[config.mk]
export PLATFORM = ihp-sg13g2
export DESIGN_NAME = seq_divider
export DESIGN_NICKNAME = d
export VERILOG_FILES = /design/src/rtl/seq_divider.sv
export SDC_FILE = /design/constraint.sdc
export NUM_CORES = 1
export LEC_CHECK = 0
export BUFFER_PORTS_ARGS = -buffer_cell sg13g2_buf_1
export CAP_MARGIN = 20
export CORE_MARGIN = 20
export CORE_UTILIZATION = 55
export CTS_BUF_LIST = sg13g2_buf_16
export CTS_CLUSTER_SIZE = 5
export DETAILED_ROUTE_END_ITERATION = 10
export PLACE_DENSITY = 0.82
export SLEW_MARGIN = 30
export SYNTH_ARGS = -nofsm -noshare
export SYNTH_HDL_FRONTEND = slang
export SYNTH_SLANG_ARGS = --single-unit
[constraint.sdc]
create_clock -name clk -period 2.15 [get_ports clk]
set_input_delay 0.3225 -clock clk [delete_from_list [all_inputs] [get_ports clk]]
set_output_delay 0.3225 -clock clk [all_outputs]
set_load 0.01 [all_outputs]
[src/rtl/seq_divider.sv]
// Multi-cycle radix-2 restoring divider producing quotient and remainder for
// unsigned or two's-complement operands, one quotient bit per clock.

`ifndef DEFAULT_WIDTH
`define DEFAULT_WIDTH 8
`endif

module seq_divider #(
    parameter int n = `DEFAULT_WIDTH
) (
    input  logic         clk,
    input  logic         rst_n,
    input  logic         start,
    input  logic         sign,
    input  logic [n-1:0] a,
    input  logic [n-1:0] b,
    output logic         busy,
    output logic         done,
    output logic [n-1:0] quot,
    output logic [n-1:0] rem,
    output logic         div_zero,
    output logic         overflow
);

    localparam int           CW      = $clog2(n + 1);
    localparam logic [n-1:0] MIN_VAL = {1'b1, {(n-1){1'b0}}};
    localparam logic [n-1:0] ONE     = {{(n-1){1'b0}}, 1'b1};

    typedef enum logic [1:0] {
        IDLE,
        RUN,
        FIX
    } state_e;

    state_e        state_q, state_d;
    // Dividend shifts out at the msb while quotient bits shift in at the lsb.
    logic [n-1:0]  dvd_q, dvd_d;
    logic [n-1:0]  dvs_q, dvs_d;
    logic [n-1:0]  prem_q, prem_d;
    logic [CW-1:0] cnt_q, cnt_d;
    logic          neg_quot_q, neg_quot_d;
    logic          neg_rem_q, neg_rem_d;
    logic          dz_q, dz_d;
    logic          ov_q, ov_d;
    logic          done_q, done_d;
    logic [n-1:0]  quot_q, quot_d;
    logic [n-1:0]  rem_q, rem_d;
    logic          div_zero_q, div_zero_d;
    logic          overflow_q, overflow_d;

    logic [n-1:0]  abs_a, abs_b;
    logic          is_zero, is_ovf;
    logic [n:0]    trial;

    function automatic logic [n-1:0] negate(input logic [n-1:0] x);
        return ~x + ONE;
    endfunction

    // MIN negates to itself, which is its correct unsigned magnitude.
    assign abs_a   = (sign && a[n-1]) ? negate(a) : a;
    assign abs_b   = (sign && b[n-1]) ? negate(b) : b;
    assign is_zero = (b == '0);
    assign is_ovf  = sign && (a == MIN_VAL) && (b == '1);

    // The partial remainder is below 2^(n-1) before every shift, so its msb is never lost.
    assign trial = {1'b0, prem_q[n-2:0], dvd_q[n-1]} - {1'b0, dvs_q};

    always_comb begin
        // NOTE: every target gets a default first so no path leaves it unassigned (no latches).
        state_d    = state_q;
        dvd_d      = dvd_q;
        dvs_d      = dvs_q;
        prem_d     = prem_q;
        cnt_d      = cnt_q;
        neg_quot_d = neg_quot_q;
        neg_rem_d  = neg_rem_q;
        dz_d       = dz_q;
        ov_d       = ov_q;
        done_d     = 1'b0;
        quot_d     = quot_q;
        rem_d      = rem_q;
        div_zero_d = div_zero_q;
        overflow_d = overflow_q;

        case (state_q)
            IDLE: begin
                if (start) begin
                    div_zero_d = 1'b0;
                    overflow_d = 1'b0;
                    dz_d       = is_zero;
                    ov_d       = is_ovf;
                    if (is_zero) begin
                        dvd_d      = '1;
                        prem_d     = a;
                        neg_quot_d = 1'b0;
                        neg_rem_d  = 1'b0;
                        state_d    = FIX;
                    end else if (is_ovf) begin
                        dvd_d      = MIN_VAL;
                        prem_d     = '0;
                        neg_quot_d = 1'b0;
                        neg_rem_d  = 1'b0;
                        state_d    = FIX;
                    end else begin
                        dvd_d      = abs_a;
                        dvs_d      = abs_b;
                        prem_d     = '0;
                        neg_quot_d = sign && (a[n-1] ^ b[n-1]);
                        neg_rem_d  = sign && a[n-1];
                        cnt_d      = CW'(n);
                        state_d    = RUN;
                    end
                end
            end

            RUN: begin
                if (!trial[n]) begin
                    prem_d = trial[n-1:0];
                    dvd_d  = {dvd_q[n-2:0], 1'b1};
                end else begin
                    prem_d = {prem_q[n-2:0], dvd_q[n-1]};
                    dvd_d  = {dvd_q[n-2:0], 1'b0};
                end
                cnt_d = cnt_q - CW'(1);
                if (cnt_q == CW'(1)) begin
                    state_d = FIX;
                end
            end

            FIX: begin
                quot_d     = neg_quot_q ? negate(dvd_q) : dvd_q;
                rem_d      = neg_rem_q  ? negate(prem_q) : prem_q;
                div_zero_d = dz_q;
                overflow_d = ov_q;
                done_d     = 1'b1;
                state_d    = IDLE;
            end

            default: state_d = IDLE;
        endcase
    end

    // NOTE: every register, datapath included, is cleared so an aborted operation leaves no residue.
    always_ff @(posedge clk or negedge rst_n) begin
        if (!rst_n) begin
            state_q    <= IDLE;
            dvd_q      <= '0;
            dvs_q      <= '0;
            prem_q     <= '0;
            cnt_q      <= '0;
            neg_quot_q <= 1'b0;
            neg_rem_q  <= 1'b0;
            dz_q       <= 1'b0;
            ov_q       <= 1'b0;
            done_q     <= 1'b0;
            quot_q     <= '0;
            rem_q      <= '0;
            div_zero_q <= 1'b0;
            overflow_q <= 1'b0;
        end else begin
            // NOTE: non-blocking updates so all registers see pre-edge values.
            state_q    <= state_d;
            dvd_q      <= dvd_d;
            dvs_q      <= dvs_d;
            prem_q     <= prem_d;
            cnt_q      <= cnt_d;
            neg_quot_q <= neg_quot_d;
            neg_rem_q  <= neg_rem_d;
            dz_q       <= dz_d;
            ov_q       <= ov_d;
            done_q     <= done_d;
            quot_q     <= quot_d;
            rem_q      <= rem_d;
            div_zero_q <= div_zero_d;
            overflow_q <= overflow_d;
        end
    end

    assign busy     = (state_q != IDLE);
    assign done     = done_q;
    assign quot     = quot_q;
    assign rem      = rem_q;
    assign div_zero = div_zero_q;
    assign overflow = overflow_q;

endmodule

==> summary.txt, run 1 <==
Placement
  – Port Buf Inserts: 39
  – Placed cells: approximately 460
  – Final Wtd Congestion: about 0.51
  – DP HPWL: 9383 µm

Clock network
  – CTS tree: built
  – Worst-path clk slew: 20 ps
  – Clock sink count: 53
  – CTS-repair resized insts: 0
  – Clk buf depth: 2
  – Post-CTS Hold Buffers: 0
  – H-tree levels: 3
  – Post-CTS Repair Setup Buffers: 0
  – Number of CTS-inserted buffers: 9
  – CTS root buffer: buf_16
  – Worst-Skew Late Latency: 170 ps

Timing
  – Fmax: between 0.5 and 0.6 GHz
  – Final Max Slew Viols: 0
  – Setup TNS: 0 ps
  – # setup viols final: 0
  – Hold Worst Slack: approximately 280 ps
  – RSZ-0062 raised after global routing: false
  – Pins over their fanout limit: 0
  – Final Skew: ~7.3 ps
  – Final hold viol count: 0
  – Crit share post-route: 87.30%
  – Rel. slew slack: 84.29%
  – Slew @ Worst Pin: about 390 ps
  – Final min period: 1877 ps

Critical path
  – CP max FO: 8
  – CP Buf/Inv Count: 1
  – Reg-to-reg startpoint: dvd_q[7]
  – CP cell instances: nand2b_2 > a221oi_1 > or4_2 > nand3_1 > a221oi_1 > buf_1 > or4_2 > and3_1
  – Slowest Stage Delay on Critical Path: between 300 and 400 ps
  – Setup crit start kind: register
  – CP max stage cell: a221oi_1
  – Critical path data required time: roughly 2200 ps
  – FF-to-FF path depth: 8
  – Worst Path Arrival: about 1900 ps
  – Top cell family by delay on the critical path: simple AND/OR/NAND/NOR gates
  – Crit. path cell count: 8
  – Setup crit end kind: register
  – RR Endpoint: prem_q[0]
  – R2R Setup Slk: roughly 270 ps
  – Setup CP Type: reg -> reg

Synth
  – Most area-hungry cell type in the Yosys netlist: dfrbpq_1
  – Count leader, synth: dfrbpq_1
  – Most used DFF post-synth: dfrbpq_1
  – Synth area leaders: dfrbpq_1 (41%), o21ai_1 (7.2%), xnor2_1 (6.0%)
  – Synth top cells by count: dfrbpq_1 (53), nand2_1 (51), o21ai_1 (50), nor2_1 (33), inv_1 (30)
  – Sequential share of the synthesized area: approximately 41%
  – Syn nets: about 450
  – Post-synth cell types: 35
  – Avg Synthesized Cell Area: 14.77 µm²
  – Cells after Synth: about 430
  – Number of synthesized register bits: 53
  – Synth Warn #: 1
  – Top cell type's share of synthesized area: between 40% and 50%
  – Synth Cell Area: roughly 6300 µm²

Detailed routing
  – Vias per inst: 6.684
  – DR iter-0 viols: about 230
  – Metal4 WL: around 570 µm
  – Post-DR wirelength/cell: approximately 25 µm
  – Final antenna-violating net count: 0
  – Top sig layer: Metal4
  – Initial DRT Pass Iterations: 4
  – Post-Route WL: between 10,000 and 15,000 µm
  – Wl on Metal2: a little under 6000 µm
  – Drt drc: 0
  – Via count: 3,168
  – Wire length on Metal3: ~5300 µm

GRT
  – GRT Residual Overflow: 0
  – Initial antenna violation count: 0
  – Vias in the first global route: around 3,100
  – Global-route wire length before repair: 18,760 µm
  – Largest net degree at the start of global routing: 9
  – Total GRT Usage: 7.482%

Pwr
  – Clock share of power: between 10% and 20%
  – NetSw: approximately 0.0015 W
  – Sequential share of power: around 45%
  – Pleak: 289.2 nW
  – Switch share: between 30% and 40%
  – Max IR drop VDD: around 0.0089 V
  – Total internal power: between 0.003 and 0.004 W
  – Pwr/cell area: about 700 nW/µm²
  – Comb pwr share: a little over a third

Finish
  – Synth-to-layout area growth: 8.391%
  – Share of cells above drive strength 1: between 4 and 5%
  – Fin cells: ~470
  – Nets: 493
  – Diodes inserted: 0

Hold path
  – Worst hold endpoint: rem[6]
  – Hold path depth: 2
  – Hold path startpoint: rem[6]
  – HP Class: reg -> reg

Floorplan
  – Initial core utilization: 57.86%
  – Die height: roughly 150 µm
  – Row count: 27
  – # IOs: 40
  – Core footprint: 10,880 µm²
  – Die area: 21,600 µm²
  – Chip Width: about 150 µm
  – Tapcell count: 0

Job
  – Max-cap violations: 0

Status
  – Status: completed
-- how the worst max path moves through the flow --
stage	start	endpoint
CTS	dvd_q[7]	prem_q[0]
global route	dvd_q[7]	prem_q[3]
detailed placement	b[3]	prem_q[6]
global placement	b[3]	prem_q[6]
finish	dvd_q[7]	prem_q[0]
floorplan	dvd_q[7]	prem_q[4]
-- power by group through the flow --
stage	logic [W]	registers [W]	clock network, W
after floorplan	0.00151	0.00207	0
after global placement	0.00166	0.00215	0
after detailed placement	0.00171	0.00217	0
after CTS	0.00173	0.00216	0.000903
after global routing	0.00194	0.00220	0.000936
final	0.00175	0.00216	0.000897
-- sequential cells by signal, indices dropped and copies added (netlist names) --
| name | count |
|---|---|
| prem_q | 8 |
| dvd_q | 8 |
| ov_q | 1 |
| cnt_q | 4 |
| rem | 8 |
| overflow | 1 |
| state_q | 2 |
| quot | 8 |
| dvs_q | 8 |
| done | 1 |
| neg_quot_q | 1 |
| neg_rem_q | 1 |
| div_zero | 1 |
| dz_q | 1 |
-- worst register-to-register path, delay by kind of cell, from the launching register on --
| family | cells | stage delay, ps |
|---|---|---|
| flops | 1 | 200 |
| simple gates | 5 | 740 |
| buf+inv | 1 | 240 |
| compound gates | 2 | 550 |
-- stage by stage --
stage | utilization [%] | instance area [µm²] | setup WS [ps] | power [W]
floorplan | - | 6292 | 630.1 | 0.003583
global placement | 58.81 | 6396 | 415.2 | 0.003809
detailed placement | 58.81 | 6396 | 334.5 | 0.003881
CTS | 62.71 | 6820 | 325.1 | 0.004793
global route | 62.71 | 6820 | 69.15 | 0.005072
finish | 62.71 | 6820 | 273.1 | 0.004805
-- metal layers --
layer	vias to the layer above	track usage, %
Metal4	0	0.2364
Metal3	115	12.12
Metal1	1612	-
Metal5	-	0
Metal2	1441	18.35
-- placed cells by master, fill, tap and decap left out, types with 4 or more instances in the layout --
cell	synthesis	final
a21o_1	5	5
a21oi_1	25	25
a221oi_1	12	12
a22oi_1	12	12
and2_1	8	8
buf_1	14	64
buf_16	0	9
dfrbpq_1	53	53
inv_1	30	33
nand2_1	51	51
nand2b_1	12	12
nand3_1	10	10
nand4_1	11	11
nor2_1	33	33
nor2b_1	9	9
nor3_1	9	9
nor4_1	4	4
o21ai_1	50	50
or4_2	6	6
xnor2_1	26	26
xor2_1	7	7
-- kinds of logic after synthesis --
kind of cell,share of synthesized area [%]
AND/OR/NAND/NOR,24.89
AO/OA/AOI/OAI,16.66
multiplexers,0.8651
flip-flops,41.27
XOR/XNOR,7.613
buffers and inverters,8.709
-- area by class of cell --
| type | instances | area, µm² |
|---|---|---|
| timing repair buffer | 65 | 473.6 |
| multi-input combinational | 312 | 3148 |
| sequential | 53 | 2596 |
| clock inverter | 3 | 16.33 |
| fill | 577 | 4055 |
| clock buffer | 9 | 408.2 |
| inverter | 32 | 177.8 |
(Power assumes the default switching activity.)
==> run 2: changes to the inputs <==
RECOVER_POWER = 50   (was not set)
==> summary.txt, run 2 (synthesis results as in run 1) <==
Clock network
  – Worst-Skew Late Latency: 170 ps (about the same)
  – Post-CTS Hold Buffers: 0 (unchanged)
  – CTS tree: built
  – Clk buf depth: 2 (unchanged)
  – H-tree levels: 3 (unchanged)
  – CTS-repair resized insts: 0 (unchanged)
  – CTS root buffer: buf_16
  – Number of CTS-inserted buffers: 9 (unchanged)
  – Post-CTS Repair Setup Buffers: 0 (unchanged)
  – Worst-path clk slew: 20 ps (about the same)
  – Clock sink count: 53 (unchanged)

Timing
  – Setup WS post-layout: 279.3 ps (+6.187 ps)
  – Final Skew: 7.376 ps (+0.05099 ps)
  – Hold Worst Slack: 278.6 ps (unchanged)
  – Slew @ Worst Pin: 400.1 ps (+6.110 ps)
  – Pins over their fanout limit: 0 (unchanged)
  – Crit share post-route: 87.01% (-0.29 points)
  – Final Max Slew Viols: 0 (unchanged)
  – # setup viols final: 0 (unchanged)
  – Rel. slew slack: 84.05% (-0.24 points)
  – Fmax: 0.5346 GHz (+0.33%)
  – RSZ-0062 raised after global routing: false
  – Final hold viol count: 0 (unchanged)
  – Setup TNS: 0 ps (unchanged)
  – Final min period: 1871 ps (-6.187 ps)

Detailed routing
  – Post-DR wirelength/cell: 24.79 µm (-0.14%)
  – Initial DRT Pass Iterations: 4 (unchanged)
  – Final antenna-violating net count: 0 (unchanged)
  – Drt drc: 0 (unchanged)
  – Via count: 3,185 (+0.54%)
  – Post-Route WL: 11,750 µm (-0.14%)
  – Vias per inst: 6.719 (+0.54%)
  – DR iter-0 viols: 243 (+6.6%)

Floorplan
  – Die area: 21,600 µm² (unchanged)
  – Row count: 27 (unchanged)
  – Initial core utilization: 57.86% (unchanged)
  – # IOs: 40 (unchanged)
  – Chip Width: 147.0 µm (unchanged)
  – Tapcell count: 0 (unchanged)
  – Core footprint: 10,880 µm² (unchanged)
  – Die height: 147.0 µm (unchanged)

Placement
  – DP HPWL: 9383 µm (unchanged)
  – Setup WS pre-CTS: 334.5 ps (unchanged)
  – Placed cells: 462 (unchanged)
  – Final Wtd Congestion: 0.5136 (unchanged)
  – Port Buf Inserts: 39 (unchanged)

GRT
  – Initial antenna violation count: 0 (unchanged)
  – Vias in the first global route: 3,091 (unchanged)
  – GR peak layer: Metal2
  – Metal2 GRT Util: 18.35% (unchanged)
  – Metal3 Resource Use GR: 12.12% (unchanged)
  – Total GRT Usage: 7.482% (unchanged)
  – Global-route wire length before repair: 18,760 µm (unchanged)
  – GRT Residual Overflow: 0 (unchanged)
  – Largest net degree at the start of global routing: 9 (unchanged)
  – Metal4 Track Usage GR: 0.2364% (unchanged)

Pwr
  – Total power: 0.004800 W (-0.11%)
  – Comb pwr share: 36.4% (about the same)
  – Total internal power: 0.003257 W (about the same)
  – Sequential share of power: 45.0% (about the same)
  – Pleak: 289.1 nW (about the same)
  – Max IR drop VDD: 0.008917 V (+0.35%)
  – Clock share of power: 18.7% (about the same)
  – Pwr/cell area: 703.9 nW/µm² (about the same)
  – Switch share: 32.14% (-0.070 points)
  – NetSw: 0.001543 W (-0.33%)

Critical path
  – Top cell family by delay on the critical path: simple AND/OR/NAND/NOR gates
  – CP max stage cell: a221oi_1
  – CP cell instances: nand2b_2 > a221oi_1 > or4_2 > nand3_1 > a221oi_1 > buf_1 > or4_2 > and3_1
  – CP Buf/Inv Count: 1 (unchanged)
  – Slowest Stage Delay on Critical Path: 360 ps (about the same)
  – Worst Path Arrival: 1920 ps (about the same)
  – Setup crit start kind: register
  – Setup CP Type: reg -> reg
  – Setup crit end kind: register
  – Critical path data required time: 2200 ps (about the same)
  – CP max FO: 8 (unchanged)

Finish
  – Most common cell after layout, fill and taps aside: buf_1
  – Diodes inserted: 0 (unchanged)
  – Synth-to-layout area growth: 8.362% (about the same)
  – Share of cells above drive strength 1: 4.430% (-0.21 points)
  – Fillcell total: 578 (+0.17%)
  – Fin cells: 474 (unchanged)
  – Most frequent cells in the layout: buf_1 (65), dfrbpq_1 (53), nand2_1 (51)
  – Nets: 493 (unchanged)

Hold path
  – HP Class: reg -> reg

Status
  – Status: completed

Job
  – Max-cap violations: 0 (unchanged)
-- run 2: cell count changes in the layout (fill, tap and decap cells not counted) --
cell	change
buf_1	+1
buf_2	-1
-- run 2: metal layers --
metal	wire length (µm)	vias up
Metal5	30	-
Metal4	652	4
Metal3	5256	121
Metal2	5810	1447
Metal1	-	1613
-- run 2: cell type report --
| type | count | area, µm² | share of cell area (%) |
|---|---|---|---|
| multi-input combinational | 312 | 3148 | 46.17 |
| inverter | 32 | 177.8 | 2.608 |
| clock inverter | 3 | 16.33 | 0.2395 |
| sequential | 53 | 2596 | 38.08 |
| timing repair buffer | 65 | 471.7 | 6.919 |
| clock buffer | 9 | 408.2 | 5.987 |
-- run 2: through the flow --
stage	util, %	cell area, µm²
6_report	62.70	6819
5_1_grt	62.70	6819
4_1_cts	62.71	6820
3_5_place_dp	58.81	6396
3_3_place_gp	58.81	6396
2_1_floorplan	-	6292
-- run 2: final timing paths --
path | from | end | slack (ps) | cells past startpoint
hold / removal | rem[6] | rem[6] | 280 | 2
setup / recovery | dvd_q[7] | prem_q[0] | 280 | 8
hold reg to reg | rem[6] | rem[6] | 280 | 2
max in group asynchronous | rst_n | dvs_q[5] | 1140 | 3
setup reg to reg | dvd_q[7] | prem_q[0] | 280 | 8
min in group asynchronous | rst_n | dvd_q[7] | 490 | 1
-- run 2: power groups by stage --
stage               registers (W)  logic, W  clock network [W]
floorplan                 0.00207   0.00151                  0
global placement          0.00215   0.00166                  0
detailed placement        0.00217   0.00171                  0
CTS                       0.00216   0.00173           0.000903
global route              0.00220   0.00194           0.000936
finish                    0.00216   0.00174           0.000896
-- run 2: worst min-delay path, stage by stage, from the launching register on --
cell	delay, ps
dfrbpq_1	170
nand2_1	40
o21ai_1	40
==> run 3: changes to the inputs <==
RECOVER_POWER = 100   (was 50)
SETUP_SLACK_MARGIN = 0.05   (was not set)
==> summary.txt, run 3 (synthesis results as in run 1) <==
Detailed routing
  – Post-Route WL: 11,790 µm (+0.36%)
  – Initial DRT Pass Iterations: 4 (unchanged)
  – Vias per inst: 6.688 (-0.47%)
  – Post-DR wirelength/cell: 24.88 µm (+0.36%)
  – Drt drc: 0 (unchanged)
  – Via count: 3,170 (-0.47%)
  – Final antenna-violating net count: 0 (unchanged)
  – DR iter-0 viols: 239 (-1.6%)

GRT
  – Largest net degree at the start of global routing: 9 (unchanged)
  – Vias in the first global route: 3,091 (unchanged)
  – Metal4 Track Usage GR: 0.2364% (unchanged)
  – Initial antenna violation count: 0 (unchanged)
  – Metal2 GRT Util: 18.35% (unchanged)
  – GR peak layer: Metal2
  – Metal3 Resource Use GR: 12.12% (unchanged)
  – Global-route wire length before repair: 18,760 µm (unchanged)
  – Total GRT Usage: 7.482% (unchanged)
  – GRT Residual Overflow: 0 (unchanged)

Finish
  – Share of cells above drive strength 1: 4.008% (-0.42 points)
  – Final core utilization: 62.53% (-0.17 points)
  – Fillcell total: 580 (+0.35%)
  – Nets: 493 (unchanged)
  – Synth-to-layout area growth: 8.074%
  – Most common cell after layout, fill and taps aside: buf_1
  – Diodes inserted: 0 (unchanged)
  – Most frequent cells in the layout: buf_1 (65), dfrbpq_1 (53), nand2_1 (51)

Timing
  – Hold Worst Slack: 278.6 ps (-0.001000 ps)
  – RSZ-0062 raised after global routing: false
  – Rel. slew slack: 72.86% (-11 points)
  – Fmax: 0.5210 GHz (-2.5%)
  – Pins over their fanout limit: 0 (unchanged)
  – # setup viols final: 0 (unchanged)
  – Final min period: 1919 ps (+48.62 ps)
  – Slew @ Worst Pin: 680.4 ps (+280.3 ps)
  – Final hold viol count: 0 (unchanged)
  – Setup TNS: 0 ps (unchanged)
  – Crit share post-route: 89.27% (+2.3 points)
  – Final Skew: 7.283 ps (-0.09279 ps)
  – Final Max Slew Viols: 0 (unchanged)

Critical path
  – Reg-to-reg startpoint: dvd_q[7]
  – Slowest Stage Delay on Critical Path: 570 ps (+210 ps)
  – Crit path from: b[3]
  – Setup CP Type: in -> reg
  – Top cell family by delay on the critical path: simple AND/OR/NAND/NOR gates
  – Setup crit end kind: register
  – Critical path data required time: 2180 ps (-20 ps)
  – Setup crit start kind: primary input
  – CP most frequent cell: nand4_1
  – CP Buf/Inv Count: 1 (unchanged)
  – CP max FO: 8 (unchanged)
  – Worst Path Arrival: 1950 ps (+30 ps)
  – CP max stage cell: nor4_1
  – CP cell instances: buf_1 > or4_1 > nor4_1 > a221oi_1 > and3_1 > nand4_1 > nand4_1 > a21oi_1

Clock network
  – CTS tree: built
  – Post-CTS Hold Buffers: 0 (unchanged)
  – H-tree levels: 3 (unchanged)
  – CTS root buffer: buf_16
  – Worst-path clk slew: 20 ps (about the same)
  – Number of CTS-inserted buffers: 9 (unchanged)
  – Worst-Skew Late Latency: 170 ps (about the same)
  – Clk buf depth: 2 (unchanged)
  – CTS-repair resized insts: 0 (unchanged)
  – Clock sink count: 53 (unchanged)
  – Post-CTS Repair Setup Buffers: 0 (unchanged)

Floorplan
  – Chip Width: 147.0 µm (unchanged)
  – Row count: 27 (unchanged)
  – Initial core utilization: 57.86% (unchanged)
  – Core footprint: 10,880 µm² (unchanged)
  – Die area: 21,600 µm² (unchanged)
  – # IOs: 40 (unchanged)
  – Die height: 147.0 µm (unchanged)
  – Tapcell count: 0 (unchanged)

Pwr
  – Max IR drop VDD: 0.008898 V (-0.21%)
  – Pwr/cell area: 706.7 nW/µm² (+0.39%)
  – Pleak: 290.1 nW (+0.35%)

Placement
  – Port Buf Inserts: 39 (unchanged)
  – Final Wtd Congestion: 0.5136 (unchanged)
  – DP HPWL: 9383 µm (unchanged)

Hold path
  – HP Class: reg -> reg
  – Hold path startpoint: rem[6]

Status
  – Status: completed

Job
  – Max-cap violations: 0 (unchanged)
[run 3: final cells by class]
type | instances | area (µm²) | area share [%]
Clock buffer | 9 | 408.2 | 6.003
Clock inverter | 3 | 16.33 | 0.2401
Inverter | 32 | 177.8 | 2.615
Multi-Input combinational cell | 312 | 3130 | 46.02
Sequential cell | 53 | 2596 | 38.18
Timing Repair Buffer | 65 | 471.7 | 6.937
[run 3: worst min-delay path, stage by stage, from the launching register on]
cell	delay, ps
dfrbpq_1	170
nand2_1	40
o21ai_1	40
[run 3: worst paths after layout]
kind / cells past startpoint / end / slack [ps]
max: 8 / prem_q[6] / 230
min: 2 / rem[6] / 280
max reg2reg: 8 / prem_q[0] / 270
min reg2reg: 2 / rem[6] / 280
max in group asynchronous: 3 / dvs_q[5] / 1130
min in group asynchronous: 1 / dvd_q[7] / 490
[run 3: stage by stage]
stage | worst slack [ps] | total power [W] | instance area (µm²) | cells
global placement | 415.2 | 0.003809 | 6396 | 462
floorplan | 630.1 | 0.003583 | 6292 | 426
global route | 69.15 | 0.005070 | 6800 | 474
finish | 230.7 | 0.004806 | 6800 | 474
detailed placement | 334.5 | 0.003881 | 6396 | 462
CTS | 325.1 | 0.004793 | 6820 | 474
[run 3: where the power goes]
part           total, W  switching [W]  internal (W)
combinational   0.00175        0.00101      0.000740
sequential      0.00216       0.000253       0.00190
clock          0.000897       0.000284      0.000612
total           0.00481        0.00155       0.00326
[run 3: routing by layer]
layer	vias up	share of wire, %	routed length (µm)
Metal3	118	45	5259
Metal5	-	0.034	4
Metal2	1436	51	6036
Metal4	4	4.2	491
Metal1	1612	-	-
